`src/rtl/branch_resolve_queue.sv`:
```
// Branch resolve queue: FIFO of fetch-time predictions, checked against execute outcomes; flush/redirect on mispredict.
// Latency: resolve -> flush/redirect_pc 1 cycle; empty/full/flags update on the edge after the push or pop.
// Backpressure: none; push while full (no pop) is dropped and sets overflow. BRANCH_RESOLVE_STATS_EN enables counters.
module branch_resolve_queue #(
  parameter int DEPTH = 4,
  parameter int PTR   = 2,
  parameter int AW    = 32
) (
  input  logic          clk,
  input  logic          rst_n,
  input  logic          push,
  input  logic          push_taken,
  input  logic [AW-1:0] push_fall,
  input  logic [AW-1:0] push_target,
  input  logic          resolve,
  input  logic          resolve_taken,
  input  logic [AW-1:0] resolve_target,
  output logic          flush,
  output logic [AW-1:0] redirect_pc,
  output logic          empty,
  output logic          full,
  output logic          overflow,
  output logic          underflow,
  output logic [31:0]   branch_count,
  output logic [31:0]   mispredict_count
);

  localparam logic [PTR:0] FULL_CNT = (PTR+1)'(DEPTH);

  logic [DEPTH-1:0] taken_q;
  logic [AW-1:0]    fall_q   [DEPTH];
  logic [AW-1:0]    target_q [DEPTH];

  logic [PTR-1:0] rd_q, rd_d;
  logic [PTR-1:0] wr_q, wr_d;
  logic [PTR:0]   cnt_q, cnt_d;
  logic           flush_q, flush_d;
  logic [AW-1:0]  redirect_q, redirect_d;
  logic           overflow_q, overflow_d;
  logic           underflow_q, underflow_d;

  logic          is_empty;
  logic          is_full;
  logic          pop;
  logic          head_taken;
  logic [AW-1:0] head_fall;
  logic [AW-1:0] head_target;
  logic          mispredict;
  logic [AW-1:0] redirect_addr;
  logic          wr_en;

  always_comb begin
    is_empty      = (cnt_q == '0);
    is_full       = (cnt_q == FULL_CNT);
    pop           = resolve && !is_empty;
    head_taken    = taken_q[rd_q];
    head_fall     = fall_q[rd_q];
    head_target   = target_q[rd_q];
    mispredict    = pop && ((resolve_taken != head_taken) ||
                            (resolve_taken && (resolve_target != head_target)));
    redirect_addr = resolve_taken ? resolve_target : head_fall;
    // A push alongside a mispredict is wrong-path and must not enter the queue.
    wr_en         = push && !mispredict && (!is_full || pop);
  end

  always_comb begin
    rd_d        = rd_q;
    wr_d        = wr_q;
    cnt_d       = cnt_q;
    flush_d     = 1'b0;
    redirect_d  = redirect_q;
    overflow_d  = overflow_q | (push && is_full && !pop);
    underflow_d = underflow_q | (resolve && is_empty);
    if (mispredict) begin
      rd_d       = '0;
      wr_d       = '0;
      cnt_d      = '0;
      flush_d    = 1'b1;
      redirect_d = redirect_addr;
    end else begin
      if (wr_en) wr_d = wr_q + 1'b1;
      if (pop)   rd_d = rd_q + 1'b1;
      case ({wr_en, pop})
        2'b10:   cnt_d = cnt_q + 1'b1;
        2'b01:   cnt_d = cnt_q - 1'b1;
        default: cnt_d = cnt_q;
      endcase
    end
  end

  always_ff @(posedge clk or negedge rst_n) begin
    if (!rst_n) begin
      rd_q        <= '0;
      wr_q        <= '0;
      cnt_q       <= '0;
      flush_q     <= 1'b0;
      redirect_q  <= '0;
      overflow_q  <= 1'b0;
      underflow_q <= 1'b0;
    end else begin
      rd_q        <= rd_d;
      wr_q        <= wr_d;
      cnt_q       <= cnt_d;
      flush_q     <= flush_d;
      redirect_q  <= redirect_d;
      overflow_q  <= overflow_d;
      underflow_q <= underflow_d;
    end
  end

  // Entry payload needs no reset: it is only read when cnt says it is valid.
  always_ff @(posedge clk) begin
    if (wr_en) begin
      taken_q[wr_q]  <= push_taken;
      fall_q[wr_q]   <= push_fall;
      target_q[wr_q] <= push_target;
    end
  end

`ifdef BRANCH_RESOLVE_STATS_EN
  logic [31:0] branch_count_q;
  logic [31:0] mispredict_count_q;

  always_ff @(posedge clk or negedge rst_n) begin
    if (!rst_n) begin
      branch_count_q     <= '0;
      mispredict_count_q <= '0;
    end else begin
      if (pop)        branch_count_q     <= branch_count_q + 32'd1;
      if (mispredict) mispredict_count_q <= mispredict_count_q + 32'd1;
    end
  end

  assign branch_count     = branch_count_q;
  assign mispredict_count = mispredict_count_q;
`else
  assign branch_count     = '0;
  assign mispredict_count = '0;
`endif

  assign flush       = flush_q;
  assign redirect_pc = redirect_q;
  assign empty       = is_empty;
  assign full        = is_full;
  assign overflow    = overflow_q;
  assign underflow   = underflow_q;

endmodule

```
`config.mk`:
```
export PLATFORM = asap7
export DESIGN_NAME = branch_resolve_queue
export DESIGN_NICKNAME = d
export VERILOG_FILES = /design/src/rtl/branch_resolve_queue.sv
export SDC_FILE = /design/constraint.sdc
export NUM_CORES = 1
export LEC_CHECK = 0
export ABC_AREA = 1
export BUFFER_PORTS_ARGS = -buffer_cell BUFx4_ASAP7_75t_R
export CAP_MARGIN = 30
export CORE_MARGIN = 1
export CORE_UTILIZATION = 40
export CORNER = BC
export CTS_CLUSTER_SIZE = 12
export DETAILED_ROUTE_END_ITERATION = 7
export SYNTH_ARGS = -nofsm -noshare
export SYNTH_HDL_FRONTEND = slang
export SYNTH_SLANG_ARGS = --single-unit
```
`constraint.sdc`:
```
# times in ps, capacitances in fF
create_clock -name clk -period 920 [get_ports clk]
set_input_delay 0 -clock clk [delete_from_list [all_inputs] [get_ports clk]]
set_output_delay 0 -clock clk [all_outputs]
set_load 0.5 [all_outputs]
```
# Word level (Yosys, flattened, before mapping)
# Memory sizes are Yosys's and may differ from the RTL's.
# Index checks and enable logic that the tools add are counted.
# W data, S select, Z words.
# word_totals
ff_bits,46
latchBits,0
ramBits,256
rom_bits,0
in_bits,102
output_inout_bits,101
wordCells,58
n_memories,2
# memory_table
memory,depth,word_bits,rd,rd_ports_with_merged_regs,write_ports,line_no,text
fall_q,4,32,1,0,1,31,logic [AW-1:0] fall_q [DEPTH];
target_q,4,32,1,0,1,32,logic [AW-1:0] target_q [DEPTH];
# classes
addsub,4
multipliers,0
div_mod_pow,0
n_lt_le_gt_ge,3
n_eq_ne,5
n_shift,0
muxes,15
bitwise,2
reduce_logical,19
# op_table
cell,count
$mux W32,1
$ne A32 B32 Y1,1
$logic_and A1 B1 Y1,9
$mux W2,4
$lt A2 B3 Y1 const B,2
$pmux W3 S2,1
$mux W1,5
$add A2 B1 Y2 const B,2
$bwmux W4,1
$logic_not A1 Y1,4
$reduce_bool A2 Y1,2
$add A3 B1 Y3 const B,1
$eq A3 B3 Y1 const B,1
$logic_not A3 Y1,1
$mux W3,1
$reduce_bool A3 Y1,1
$sub A3 B1 Y3 const B,1
$bmux W1 S2,1
$demux W1 S2,1
$eq A2 B1 Y1 const B,1
$eq A2 B2 Y1 const B,1
$ge A2 B1 Y1 const B,1
$logic_or A1 B1 Y1,2
$or A1 B1 Y1,2
$ne A1 B1 Y1,1

# Depth between registers and ports, before layout
# Gate-level depths: netlist of run 1.
# depth
word_depth,11
ltp_mapped,21
depth_no_buf,17

# Least setup slack after synthesis of run 1
# Ideal clock, no wire load.
# synth_path
path_kind,register to register
from,register rd_q[0]
to,memory target_q[3][10]
setup_ps,15.1
arrival_ps,320.5
t_required_ps,904.9
path_slack_ps,584.4
path_stages_with_launch,20
path_buffers,6
synth_period_minus_slack_ps,335.6
path_cell_list,DFFASRHQNx1 BUFx6f INVx3 BUFx6f BUFx6f BUFx4f AO21x1 AOI21x1 OAI21x1 NOR2x1 NAND2x1 NOR2x1 AOI21x1 NAND2x2 AND2x4 NAND2x2 BUFx3 BUFx3 NAND2x1 OA21x2
# synth_via
elab_chain_cells,10
word_cells_on_any_way,13
cone_classes,eq/ne: 2; mux: 4; reduce/logical: 6; memory: 1
# synth_lines
item,line_no,text
"start, declared",34,"logic [PTR-1:0] rd_q, rd_d;"
"start signal, assigned",101,rd_q <= rd_d;
$mem_v2 Z4 W32 / $bmux W1 S2 (equally long branches),--,
$ne A32 B32 Y1 / $mux W1 (equally long branches),"60, 56",
$logic_and A1 B1 Y1 / $ne A1 B1 Y1 (equally long branches),"60, 59",
$logic_or A1 B1 Y1 *,59,mispredict = pop && ((resolve_taken != head_taken) ||
$logic_and A1 B1 Y1 *,59,
$logic_not A1 Y1 *,63,wr_en = push && !mispredict && (!is_full || pop);
$logic_and A1 B1 Y1 * (2 in a row),63,
$mux W1 *,113,if (wr_en) begin
$mux W1 (not written as such) *,116,target_q[wr_q] <= push_target;
"end, declared",32,
# Mark *: on every way between the ends. The rest lies on a longest branch, timed or not. The select of a mux whose other input is x is not followed.

# Worst setup path in the final report of run 1
# layout_path
from,register rd_q[0]
to,memory fall_q[0][25]
# layout_via
elab_chain_cells,10
word_cells_on_any_way,13
cone_classes,eq/ne: 2; mux: 4; reduce/logical: 6; memory: 1
# layout_lines
item,line_no,text
$mem_v2 Z4 W32 / $bmux W1 S2 (equally long branches),--,
$ne A32 B32 Y1 / $mux W1 (equally long branches),"60, 56",
$logic_and A1 B1 Y1 / $ne A1 B1 Y1 (equally long branches),"60, 59",
$logic_or A1 B1 Y1 *,59,
$logic_and A1 B1 Y1 *,59,
$logic_not A1 Y1 *,63,
$logic_and A1 B1 Y1 * (2 in a row),63,
$mux W1 *,113,
$mux W1 (not written as such) *,115,fall_q[wr_q] <= push_fall;
"end, declared",31,
# Marks and branches as above.

==> results.md, run 1 <==
- Clock Sink Count: 302
- Share of the synthesized area in compound gates (AO/OA/AOI/OAI): 25.7%
- Die Y-Extent: 27.0 microns
- Largest stage delay on the critical path: 116 ps
- Core box area: 618 sq um
- Total I/O pin count: 203
- HPWL after DPL: 3670 microns
- Number of gates given a new drive strength after cts: 0
- Leading cell types by total area after synthesis: DFFHQNx1_ASAP7_75t_R, AO21x1_ASAP7_75t_R, OAI21x1_ASAP7_75t_R, NAND2x1_ASAP7_75t_R, NOR2x1_ASAP7_75t_R
- Initial cell density of the core: 40.3%
- Std cell rows: 92
- Minimum clock period: 734 ps
- Share of cells above drive strength 1: 27.9%
- Hold Fails Final Rpt: 0
- Number of buffers and inverters on the critical path: 5
- Power per unit of standard cell area: 10,300 nW/um^2
- Count of yosys warnings during synthesis: 1
- Port bufs: 138
- Global-route total usage across every layer: 9.42%
- Leftover overflow at the end of global routing: 0
- Final clock period utilization by the worst path: 79.8%
- FF+latch count, synth: 302
- Instance count of the mapped netlist: 2,180
- Number of nets in the final layout: 2,906
- Worst Max-Slew Pin Slew: 290 ps
- Peak ir drop on the vdd network: 3.52 mV
- Cell-by-cell trace of the critical path: BUFx6f -> INVx4 -> NOR2x1 -> NOR2x1 -> NOR2x1 -> XOR2x2 -> NOR3x1 -> NAND3x1 -> NOR2x1 -> AOI21x1 -> BUFx3 -> NAND2x2 -> AND3x4 -> NAND2x2 -> BUFx6f -> NAND2x1 -> OAI21x1 -> BUFx2
- Dominant combinational cell family by area after synthesis: compound AO/OA/AOI/OAI gates
- Filler Cells Inserted: 3,398
- Distinct cells, synth: 31
- Vias: 19.1k
- Normalized max-slew margin: 9.29%
- Most used cell along the critical path: NOR2x1_ASAP7_75t_R
- Min setup slack post-route: 186 ps
- Post-synthesis simple-gate area fraction: 23.1%
- Clock Skews: 9.74 ps
- Maximum fanout along the worst path: 105
- Post-DR wirelength/cell: 1.90 microns
- Max Clock Freq: 1.36 GHz
- Skew-Pair Late Insertion Delay: 78 ps
- DR pass1 iterations: 4
- X dimension of the die: 27.0 microns
- Hold_ws: 4.26 ps
- Unrepaired setup endpoints after global routing: no
- Final setup fails: 0
- Final std cell area, no fill: 308 sq um
- Critical path type: reg -> reg
- Area share of the largest cell type after synthesis: 30.4%
- Layout overhead on the synthesized area: 23.5%
- Arrival time of the worst setup path: 802 ps
- Post-detailed-placement cell area: 259 sq um
- Leakage power: 173 nW
- Kind of launch point of the worst setup path: flop
- Sum of routed wire length over all layers: 5700 microns
- Post-CTS Setup Bufs: 0
- Post-route DRC: 0
- Pin count of the biggest net entering global routing: 106
- Library cell contributing the largest single delay on the critical path: INVx4_ASAP7_75t_R
- Kind of end point of the critical path: flop
- Clk Tree Root Cell: BUFx8_ASAP7_75t_R
- Share of the yosys chip area belonging to registers: 36.8%
- Post-placement worst setup slack: 227 ps
- Most common cell after layout, fill and taps aside: BUFx2_ASAP7_75t_R
- XOR/XNOR Fraction of Synth Area: 0.773%
- Diode insertion count for antenna repair: 0
- Detailed router's first-iteration violation count: 238
- Detail-routed via count per cell: 6.36
- Largest delay contributor family on the critical path: simple AND/OR/NAND/NOR gates
- Via count of the first global-routing pass: 18.2k
- Die area: 726 sq um
- Area leader, netlist: DFFHQNx1_ASAP7_75t_R
- Most used cells in the layout excluding fill and tap cells: BUFx2_ASAP7_75t_R, INVx1_ASAP7_75t_R, AO21x1_ASAP7_75t_R
- Outcome: finished, final reports clean
- Clock tree from TritonCTS: built
- CTS buffer count: 29
- Total count of max-transition violations in the final report: 0
- Post-route ant nets: 0
- Clock-pin slew on the worst setup and hold paths: 10 ps
- Setup TNS: 0 ps
- Worst Path Required: 988 ps
- Synthesized-area fraction occupied by adder cells: 0%
- Maximum count of clock buffers along a single path: 3
- Global-route wire length before repair: 8980 microns
- Class of the worst hold path: in -> reg
- Level count of the clock H-tree: 1
- Total of max-cap violations: 0
- Synth Cell Area: 249 sq um
- Average cell area after synthesis: 0.114 sq um
- Final weighted congestion in routability-driven placement: 0.553
-- synthesized netlist by cell type --
master / number
INVx1_ASAP7_75t_R: 406
OA21x2_ASAP7_75t_R: 32
AO21x1_ASAP7_75t_R: 308
AOI22x1_ASAP7_75t_R: 1
XNOR2x2_ASAP7_75t_R: 4
NAND3x1_ASAP7_75t_R: 9
AO221x1_ASAP7_75t_R: 1
BUFx4_ASAP7_75t_R: 1
AND2x4_ASAP7_75t_R: 1
DFFASRHQNx1_ASAP7_75t_R: 42
INVx2_ASAP7_75t_R: 1
BUFx6f_ASAP7_75t_R: 16
INVx3_ASAP7_75t_R: 1
NOR2x1_ASAP7_75t_R: 234
NAND2x2_ASAP7_75t_R: 5
XOR2x2_ASAP7_75t_R: 8
TIELOx1_ASAP7_75t_R: 1
AND2x2_ASAP7_75t_R: 10
BUFx4f_ASAP7_75t_R: 12
AND3x1_ASAP7_75t_R: 77
AOI21x1_ASAP7_75t_R: 56
BUFx3_ASAP7_75t_R: 27
NOR3x1_ASAP7_75t_R: 8
TIEHIx1_ASAP7_75t_R: 1
BUFx2_ASAP7_75t_R: 133
AND3x4_ASAP7_75t_R: 1
BUFx5_ASAP7_75t_R: 1
OAI21x1_ASAP7_75t_R: 229
OAI22x1_ASAP7_75t_R: 1
DFFHQNx1_ASAP7_75t_R: 260
NAND2x1_ASAP7_75t_R: 293
-- layout make-up --
type,instances,area [sq um],area share (%)
Clock buffer,41,9.74,3.17
Multi-Input combinational cell,1278,123,40.1
Clock inverter,2,0.583,0.190
Sequential cell,302,91.7,29.8
Tie cell,106,4.64,1.51
Inverter,408,17.9,5.82
Timing Repair Buffer,679,54.4,17.7
Tap cell,184,5.37,1.74
-- kinds of logic after synthesis --
family | after synthesis
xor+xnor | 12
compound gates | 628
buf+inv | 598
other cells | 2
simple gates | 638
flops | 302
-- power by group --
part	internal (W)	total, W	switching, W
logic	0.000750	0.00166	0.000911
clock network	0.000297	0.000501	0.000205
registers	0.000915	0.00101	0.0000995
total	0.00196	0.00318	0.00121
-- worst reg2reg max path: stages, from the launching register on --
cell	delay [ps]
DFFASRHQNx1_ASAP7_75t_R	41
BUFx6f_ASAP7_75t_R	27
INVx4_ASAP7_75t_R	159
NOR2x1_ASAP7_75t_R	67
NOR2x1_ASAP7_75t_R	18
NOR2x1_ASAP7_75t_R	13
XOR2x2_ASAP7_75t_R	26
NOR3x1_ASAP7_75t_R	10
NAND3x1_ASAP7_75t_R	16
NOR2x1_ASAP7_75t_R	10
AOI21x1_ASAP7_75t_R	10
BUFx3_ASAP7_75t_R	36
NAND2x2_ASAP7_75t_R	63
AND3x4_ASAP7_75t_R	49
NAND2x2_ASAP7_75t_R	55
BUFx6f_ASAP7_75t_R	58
NAND2x1_ASAP7_75t_R	43
OAI21x1_ASAP7_75t_R	8
BUFx2_ASAP7_75t_R	17
-- through the flow --
step	util (%)	cells	total power, W
5_1_grt	49.8	3000	0.00329
2_1_floorplan	-	2284	0.00239
3_3_place_gp	41.9	2433	0.00254
3_5_place_dp	41.9	2433	0.00255
6_report	49.8	3000	0.00318
4_1_cts	49.4	2973	0.00317
-- per-layer routing --
metal	vias to the layer above	routed length (microns)	track usage (%)
M7	-	0	0
M6	0	1	0
M5	2	141	1.63
M4	152	455	1.57
M3	842	2870	20.5
M2	10300	2230	21.7
M1	7819	-	-
-- repair_timing --
item	4_1_cts	5_1_grt
endpoints found under the setup margin	0	0
hold buffers	497	27
endpoints found under the hold margin	341	9
-- final timing paths --
path	endpoint	startpoint	slack [ps]	cells after the start
max	fall_q[0][25]$_DFFE_PP_	rd_q[0]$_DFFE_PN0P_	186	18
min	fall_q[2][22]$_DFFE_PP_	push_fall[22]	4	8
max reg2reg	fall_q[0][25]$_DFFE_PP_	rd_q[0]$_DFFE_PN0P_	186	18
min reg2reg	fall_q[3][15]$_DFFE_PP_	fall_q[3][15]$_DFFE_PP_	45	2
max in group asynchronous	redirect_pc[21]$_DFFE_PN0P_	rst_n	858	6
min in group asynchronous	redirect_pc[17]$_DFFE_PN0P_	rst_n	7	6
-- registers in the layout, summed over array words and instances, names as in the netlist, 2 cells and up --
signal	flops
cnt_q	3
fall_q	128
redirect_pc	32
target_q	128
taken_q	4
rd_q	2
wr_q	2
No activity file was read; power rests on OpenSTA's default activity.
==> run 2, diff against run 1 <==
--- a/config.mk
+++ b/config.mk
@@ -5,7 +5,7 @@
 export SDC_FILE = /design/constraint.sdc
 export NUM_CORES = 1
 export LEC_CHECK = 0
-export ABC_AREA = 1
+export ABC_AREA = 0
 export BUFFER_PORTS_ARGS = -buffer_cell BUFx4_ASAP7_75t_R
 export CAP_MARGIN = 30
 export CORE_MARGIN = 1
==> constraint.sdc (replaced) <==
# times in ps, capacitances in fF
create_clock -name clk -period 628 [get_ports clk]
set_input_delay 0 -clock clk [delete_from_list [all_inputs] [get_ports clk]]
set_output_delay 0 -clock clk [all_outputs]
set_load 0.5 [all_outputs]
==> run 2 against run 1 <==
The run now ends with hold timing unresolved. Routed wire length is 7.4% higher. Non-clock buffer count is 18 higher. Cell count is 9.8% lower. Global-route usage is 1.3 points higher. Clock power is 44% higher. Register-to-register slack worse by 140 ps. Combinational power is 30% higher. Sequential share of layout area is 2.4 points higher. Synthesized cell count is 13% lower. Final area is 7.4% lower. Sequential power is 50% higher. Clock skew is 0.57 ps lower. Critical path type unchanged. Largest power group unchanged.
==> results.md, run 2 <==
- Outcome: finished, violations left (was finished, final reports clean)
- Maximum count of clock buffers along a single path: 3 (unchanged)
- Total count of max-transition violations in the final report: 0 (unchanged)
- Via count of the first global-routing pass: 16.6k (was 18.2k)
- Maximum fanout along the worst path: 121 (was 105)
- Die Y-Extent: 25.7 microns (was 27.0 microns)
- Die area: 658 sq um (was 726 sq um)
- Minimum clock period: 581 ps (was 734 ps)
- Final weighted congestion in routability-driven placement: 0.574 (was 0.553)
- Distinct cells, synth: 34 (was 31)
- Most frequently used flop master after synthesis: DFFHQNx1_ASAP7_75t_R (unchanged)
- Clock tree from TritonCTS: built (unchanged)
- X dimension of the die: 25.7 microns (was 27.0 microns)
- Largest delay contributor family on the critical path: simple AND/OR/NAND/NOR gates (unchanged)
- Share of cells above drive strength 1: 40.5% (was 27.9%)
- PnR Total Power: 0.00439 W (was 0.00318 W)
- Setup TNS: 0 ps (unchanged)
- HPWL after DPL: 3680 microns (was 3670 microns)
- Class of the worst hold path: in -> async (was in -> reg)
- Violated checks: hold timing
- Global-route total usage across every layer: 10.7% (was 9.42%)
- Filler Cells Inserted: 3,016 (was 3,398)
- Most common cell in the netlist: INVx1_ASAP7_75t_R (unchanged)
- Initial cell density of the core: 40.4% (was 40.3%)
- Share of the yosys chip area belonging to registers: 41.0% (was 36.8%)
- CTS buffer count: 29 (unchanged)
- Area leader, netlist: DFFHQNx1_ASAP7_75t_R (unchanged)
- Number of nets in the final layout: 2,621 (was 2,906)
- Area taken by multi-input logic gates: 102 sq um (was 123 sq um)
- Number of gates given a new drive strength after cts: 0 (unchanged)
- Worst Max-Slew Pin Slew: 309 ps (was 290 ps)
- Kind of launch point of the worst setup path: flop (unchanged)
- Area share of the largest cell type after synthesis: 33.9% (was 30.4%)
- Filler-free cell count of the finished design: 2,705 (was 3,000)
- Detail-routed via count per cell: 7.02 (was 6.36)
- Leading cell types by total area after synthesis: DFFHQNx1_ASAP7_75t_R, AO21x1_ASAP7_75t_R, AND3x1_ASAP7_75t_R, DFFASRHQNx1_ASAP7_75t_R, INVx1_ASAP7_75t_R (was DFFHQNx1_ASAP7_75t_R, AO21x1_ASAP7_75t_R, OAI21x1_ASAP7_75t_R, NAND2x1_ASAP7_75t_R, NOR2x1_ASAP7_75t_R)
- Sum of routed wire length over all layers: 6120 microns (was 5700 microns)
- Power per unit of standard cell area: 15,400 nW/um^2 (was 10,300 nW/um^2)
- Skew-Pair Late Insertion Delay: 75 ps (was 78 ps)
- Std cell rows: 87 (was 92)
- Cell-by-cell trace of the critical path: BUFx6f -> AND2x2 -> AO211x2 -> AND3x1 -> OR4x1 -> OR5x1 -> OR4x1 -> OAI21x1 -> BUFx6f -> INVx2 -> AO21x1 -> BUFx2 (was BUFx6f -> INVx4 -> NOR2x1 -> NOR2x1 -> NOR2x1 -> XOR2x2 -> NOR3x1 -> NAND3x1 -> NOR2x1 -> AOI21x1 -> BUFx3 -> NAND2x2 -> AND3x4 -> NAND2x2 -> BUFx6f -> NAND2x1 -> OAI21x1 -> BUFx2)
- Number of buffers and inverters on the critical path: 4 (was 5)
- Total of max-cap violations: 0 (unchanged)
- Normalized max-slew margin: 3.57% (was 9.29%)
- Leading cell types by count after synthesis: INVx1_ASAP7_75t_R, AO21x1_ASAP7_75t_R, AND3x1_ASAP7_75t_R (was INVx1_ASAP7_75t_R, AO21x1_ASAP7_75t_R, NAND2x1_ASAP7_75t_R)
- Leakage power: 175 nW (was 173 nW)
- Cells after DPL: 2,123 (was 2,433)
- DR pass1 iterations: 4 (unchanged)
- Hold Fails Final Rpt: 5 (was 0)
- Level count of the clock H-tree: 1 (unchanged)
- Unrepaired setup endpoints after global routing: no (unchanged)
- Clock-pin slew on the worst setup and hold paths: 11 ps (was 10 ps)
- Synth Cell Area: 224 sq um (was 249 sq um)
- Worst Path Required: 692 ps (was 988 ps)
- Pin count of the biggest net entering global routing: 122 (was 106)
- Count of hold-fix buffers inserted at cts: 437 (was 497)
- Largest stage delay on the critical path: 66 ps (was 116 ps)
- Async S/R FF share, synth: 13.9% (unchanged)
- Post-detailed-placement cell area: 236 sq um (was 259 sq um)
- Total I/O pin count: 203 (unchanged)
- Post-DR wirelength/cell: 2.26 microns (was 1.90 microns)
- Count of yosys warnings during synthesis: 1 (unchanged)
- Peak ir drop on the vdd network: 5.76 mV (was 3.52 mV)
- Library cell contributing the largest single delay on the critical path: INVx2_ASAP7_75t_R (was INVx4_ASAP7_75t_R)
- Instance count of the mapped netlist: 1,895 (was 2,180)
- Most used cells in the layout excluding fill and tap cells: BUFx2_ASAP7_75t_R, INVx1_ASAP7_75t_R, AO21x1_ASAP7_75t_R (unchanged)
- Post-CTS Setup Bufs: 0 (unchanged)
- Vias: 19.0k (was 19.1k)
- Post-route DRC: 0 (unchanged)
- Hold_ws: -5.06 ps (was 4.26 ps)
- Arrival time of the worst setup path: 646 ps (was 802 ps)
- Post-route ant nets: 0 (unchanged)
- FF+latch count, synth: 302 (unchanged)
- Average cell area after synthesis: 0.118 sq um (was 0.114 sq um)
- Clock Skews: 9.17 ps (was 9.74 ps)
- Leftover overflow at the end of global routing: 0 (unchanged)
- Final clock period utilization by the worst path: 92.6% (was 79.8%)
- Kind of end point of the critical path: flop (unchanged)
- Layout overhead on the synthesized area: 27.3% (was 23.5%)
- Diode insertion count for antenna repair: 0 (unchanged)
- Core box area: 554 sq um (was 618 sq um)
- Max Clock Freq: 1.72 GHz (was 1.36 GHz)
- Detailed router's first-iteration violation count: 343 (was 238)
- Critical path type: reg -> reg (unchanged)
- Most common cell after layout, fill and taps aside: BUFx2_ASAP7_75t_R (unchanged)
- Final std cell area, no fill: 285 sq um (was 308 sq um)
- Final setup fails: 0 (unchanged)
- Global-route wire length before repair: 9070 microns (was 8980 microns)
- Flip-flop and latch area: 91.7 sq um (unchanged)
- Clock Sink Count: 302 (unchanged)
- Port bufs: 138 (unchanged)
- Clk Tree Root Cell: BUFx8_ASAP7_75t_R (unchanged)
run 2: cell families (layout without fill, tap and decap cells):
| group | count (synthesis) | in the layout | synth area share, % |
|---|---|---|---|
| other | 2 | 106 | 0.0391 |
| flip-flops | 302 | 302 | 41.0 |
| AO/OA/AOI/OAI | 502 | 502 | 22.3 |
| AND/OR/NAND/NOR | 550 | 550 | 22.0 |
| buffers and inverters | 520 | 1052 | 13.3 |
| XOR/XNOR | 19 | 19 | 1.36 |
run 2: layout make-up:
cell class,count,share of cell area (%)
Clock buffer,42,3.44
Clock inverter,1,0.0512
Inverter,312,4.80
Multi-Input combinational cell,1071,36.0
Sequential cell,302,32.2
Tap cell,174,1.78
Tie cell,106,1.63
Timing Repair Buffer,697,20.1
run 2: metal layers:
| metal | routed length (microns) | vias to the layer above | GRT usage, % |
|---|---|---|---|
| M2 | 2400 | 10300 | 25.7 |
| M1 | - | 7301 | - |
| M7 | 1 | - | 0 |
| M5 | 172 | 2 | 2.15 |
| M3 | 2930 | 1191 | 21.8 |
| M6 | 0 | 2 | 0 |
| M4 | 621 | 163 | 2.25 |
run 2: final timing paths:
kind / endpoint / slack (ps) / start / depth (start not counted)
max: redirect_pc[12]$_DFFE_PN0P_ / 47 / rd_q[0]$_DFFE_PN0P_ / 12
min: cnt_q[2]$_DFFE_PN0P_ / -5 / rst_n / 5
max reg2reg: redirect_pc[12]$_DFFE_PN0P_ / 47 / rd_q[0]$_DFFE_PN0P_ / 12
min reg2reg: fall_q[0][27]$_DFFE_PP_ / 37 / fall_q[0][27]$_DFFE_PP_ / 1
max in group asynchronous: redirect_pc[14]$_DFFE_PN0P_ / 573 / rst_n / 5
min in group clk: fall_q[2][9]$_DFFE_PP_ / 4 / push_fall[9] / 7
run 2: worst min-delay path, cell delays in order:
cell and delay (ps):
BUFx2_ASAP7_75t_R 10, BUFx2_ASAP7_75t_R 11, BUFx2_ASAP7_75t_R 11, BUFx4_ASAP7_75t_R 16
BUFx2_ASAP7_75t_R 48
run 2: per-stage QoR:
step | util, % | setup WS [ps]
5_1_grt | 51.4 | 56.5
2_1_floorplan | - | 295
3_3_place_gp | 42.0 | 139
3_5_place_dp | 42.5 | 128
4_1_cts | 50.0 | 113
6_report | 51.4 | 46.6
run 2: power breakdown:
part	total (W)	switching (W)	internal, W
sequential	0.00152	0.000172	0.00135
clock	0.000721	0.000292	0.000429
combinational	0.00215	0.000973	0.00118
==> run 3, diff against run 2 <==
==> constraint.sdc (replaced) <==
# times in ps, capacitances in fF
create_clock -name clk -period 625 [get_ports clk]
set_input_delay 0 -clock clk [delete_from_list [all_inputs] [get_ports clk]]
set_output_delay 0 -clock clk [all_outputs]
set_load 0.5 [all_outputs]
==> run 3 against run 2 <==
The flow finishes with violations (slew limit). First-iteration DRC count up 1.5%. Final area is 0.36% lower. Maximum frequency up 4.2%. Global-route usage grew 0.082 points. Critical path type unchanged. Highest routed layer is now M5.
==> results.md, run 3 (synthesized netlist as in run 2, its figures left out) <==
- Outcome: finished, violations left (unchanged)
- Violated checks: slew limit (was hold timing)
- X dimension of the die: 25.7 microns (unchanged)
- Final setup fails: 0 (unchanged)
- PnR Total Power: 0.00439 W (about the same)
- Kind of end point of the critical path: flop (unchanged)
- Total of max-cap violations: 0 (unchanged)
- DR pass1 iterations: 4 (unchanged)
- Minimum clock period: 558 ps (was 581 ps)
- Std cell rows: 87 (unchanged)
- Maximum count of clock buffers along a single path: 3 (unchanged)
- Die Y-Extent: 25.7 microns (unchanged)
- Hold Fails Final Rpt: 0 (was 5)
- Maximum fanout along the worst path: 155 (was 121)
- Max Clock Freq: 1.79 GHz (was 1.72 GHz)
- Sum of routed wire length over all layers: 6160 microns (was 6120 microns)
- Final clock period utilization by the worst path: 89.3% (was 92.6%)
- Power per unit of standard cell area: 15,500 nW/um^2 (was 15,400 nW/um^2)
- Clock Sink Count: 302 (unchanged)
- Total I/O pin count: 203 (unchanged)
- HPWL after DPL: 3690 microns (was 3680 microns)
- Pin count of the biggest net entering global routing: 156 (was 122)
- Area taken by multi-input logic gates: 102 sq um (unchanged)
- Unrepaired setup endpoints after global routing: no (unchanged)
- Worst Max-Slew Pin Slew: 324 ps (was 309 ps)
- Peak ir drop on the vdd network: 7.16 mV (was 5.76 mV)
- Layout overhead on the synthesized area: 26.8% (was 27.3%)
- Post-DR wirelength/cell: 2.29 microns (was 2.26 microns)
- Largest stage delay on the critical path: 84 ps (was 66 ps)
- Share of cells above drive strength 1: 40.1% (was 40.5%)
- Leakage power: 174 nW (was 175 nW)
- Total count of max-transition violations in the final report: 15 (was 0)
- Initial cell density of the core: 40.4% (unchanged)
- Clock-pin slew on the worst setup and hold paths: 12 ps (was 11 ps)
- Final weighted congestion in routability-driven placement: 0.589 (was 0.574)
- Global-route total usage across every layer: 10.8% (was 10.7%)
- Most used cells in the layout excluding fill and tap cells: BUFx2_ASAP7_75t_R, INVx1_ASAP7_75t_R, AO21x1_ASAP7_75t_R (unchanged)
- Leftover overflow at the end of global routing: 0 (unchanged)
- Sum of M4 wire segment lengths after detailed routing: 628 microns (was 621 microns)
- M3 WL: 2960 microns (was 2930 microns)
- Detail-routed via count per cell: 6.94 (was 7.02)
- Via count of the first global-routing pass: 16.7k (was 16.6k)
- Port bufs: 138 (unchanged)
- Number of gates given a new drive strength after cts: 0 (unchanged)
- Normalized max-slew margin: -1.30% (was 3.57%)
- Level count of the clock H-tree: 1 (unchanged)
- Skew-Pair Late Insertion Delay: 75 ps (about the same)
- Flip-flop and latch area: 91.7 sq um (unchanged)
- Number of nets in the final layout: 2,606 (was 2,621)
- Core box area: 554 sq um (unchanged)
- Worst Path Required: 689 ps (was 692 ps)
- Kind of launch point of the worst setup path: flop (unchanged)
- Detailed router's first-iteration violation count: 348 (was 343)
- Class of the worst hold path: in -> async (unchanged)
- Die area: 658 sq um (unchanged)
- Vias: 18.7k (was 19.0k)
- Clock Skews: 9.41 ps (was 9.17 ps)
- Post-CTS Setup Bufs: 0 (unchanged)
- Critical path type: reg -> reg (unchanged)
- Filler Cells Inserted: 2,988 (was 3,016)
- Library cell contributing the largest single delay on the critical path: INVx2_ASAP7_75t_R (unchanged)
- Post-route DRC: 0 (unchanged)
- Most common cell after layout, fill and taps aside: BUFx2_ASAP7_75t_R (unchanged)
- Clk Tree Root Cell: BUFx8_ASAP7_75t_R (unchanged)
- CTS buffer count: 29 (unchanged)
- Post-route ant nets: 0 (unchanged)
- Clock tree from TritonCTS: built (unchanged)
- M2 wire length: 2410 microns (was 2400 microns)
- Cell-by-cell trace of the critical path: INVx2 -> OA211x2 -> OA21x2 -> OR4x1 -> OR5x1 -> OR4x1 -> OAI21x1 -> BUFx6f -> INVx2 -> AO21x1 -> BUFx2 (was BUFx6f -> AND2x2 -> AO211x2 -> AND3x1 -> OR4x1 -> OR5x1 -> OR4x1 -> OAI21x1 -> BUFx6f -> INVx2 -> AO21x1 -> BUFx2)
- Arrival time of the worst setup path: 622 ps (was 646 ps)
- Diode insertion count for antenna repair: 0 (unchanged)
- Global-route wire length before repair: 9150 microns (was 9070 microns)
- Setup TNS: 0 ps (unchanged)
[run 3: final cells by class]
class                           instances  share of cell area, %
Multi-Input combinational cell       1071                   36.1
Sequential cell                       302                   32.3
Timing Repair Buffer                  682                   19.8
Inverter                              312                   4.82
Clock buffer                           41                   3.43
Tap cell                              174                   1.79
Tie cell                              106                   1.63
Clock inverter                          1                 0.0514
[run 3: worst paths after layout]
path / startpoint / endpoint / slack (ps) / cells past startpoint
min in group clk: resolve_target[6] / redirect_pc[6]$_DFFE_PN0P_ / 3 / 6
max in group asynchronous: rst_n / redirect_pc[13]$_DFFE_PN0P_ / 572 / 5
worst min register to register: fall_q[0][27]$_DFFE_PP_ / fall_q[0][27]$_DFFE_PP_ / 37 / 1
worst min-delay path: rst_n / overflow$_DFF_PN0_ / 2 / 5
worst max register to register: rd_q[1]$_DFFE_PN0P_ / redirect_pc[12]$_DFFE_PN0P_ / 67 / 11
worst max-delay path: rd_q[1]$_DFFE_PN0P_ / redirect_pc[12]$_DFFE_PN0P_ / 67 / 11
[run 3: repair_timing]
item	4_1_cts	5_1_grt
endpoints found under the setup margin	0	0
hold buffers	434	88
hold endpoints to repair	343	28
[run 3: stage by stage]
step | hold slack (ps) | util, % | instances | setup WS [ps] | instance area (sq um)
final | 2.25 | 51.2 | 2689 | 67.1 | 284
after global routing | 0.224 | 51.2 | 2689 | 71.9 | 284
after CTS | -40.9 | 50.0 | 2600 | 93.0 | 277
after detailed placement | 16.4 | 42.5 | 2124 | 105 | 236
after global placement | 16.1 | 42.1 | 2117 | 114 | 233
after floorplan | -16.9 | - | 1999 | 292 | 228
[run 3: per-layer routing]
metal	share of wire [%]	track usage, %	vias to the layer above
M2	39	25.8	10000
M7	0	0	-
M5	2.7	2.08	0
M3	48	22.1	1172
M4	10	2.30	159
M1	-	-	7270
M6	0	0	0
[run 3: power breakdown]
group,total (W),switching [W],internal (W)
Clock,0.000723,0.000294,0.000429
Sequential,0.00154,0.000179,0.00136
Combinational,0.00213,0.000975,0.00116
Total,0.00439,0.00145,0.00295
[run 3: critical path: cells and delay by family (launching register included)]
family,cells,cell delay [ps]
AO/OA/AOI/OAI,4,156
buffers and inverters,4,183
AND/OR/NAND/NOR,3,92
flip-flops,1,48
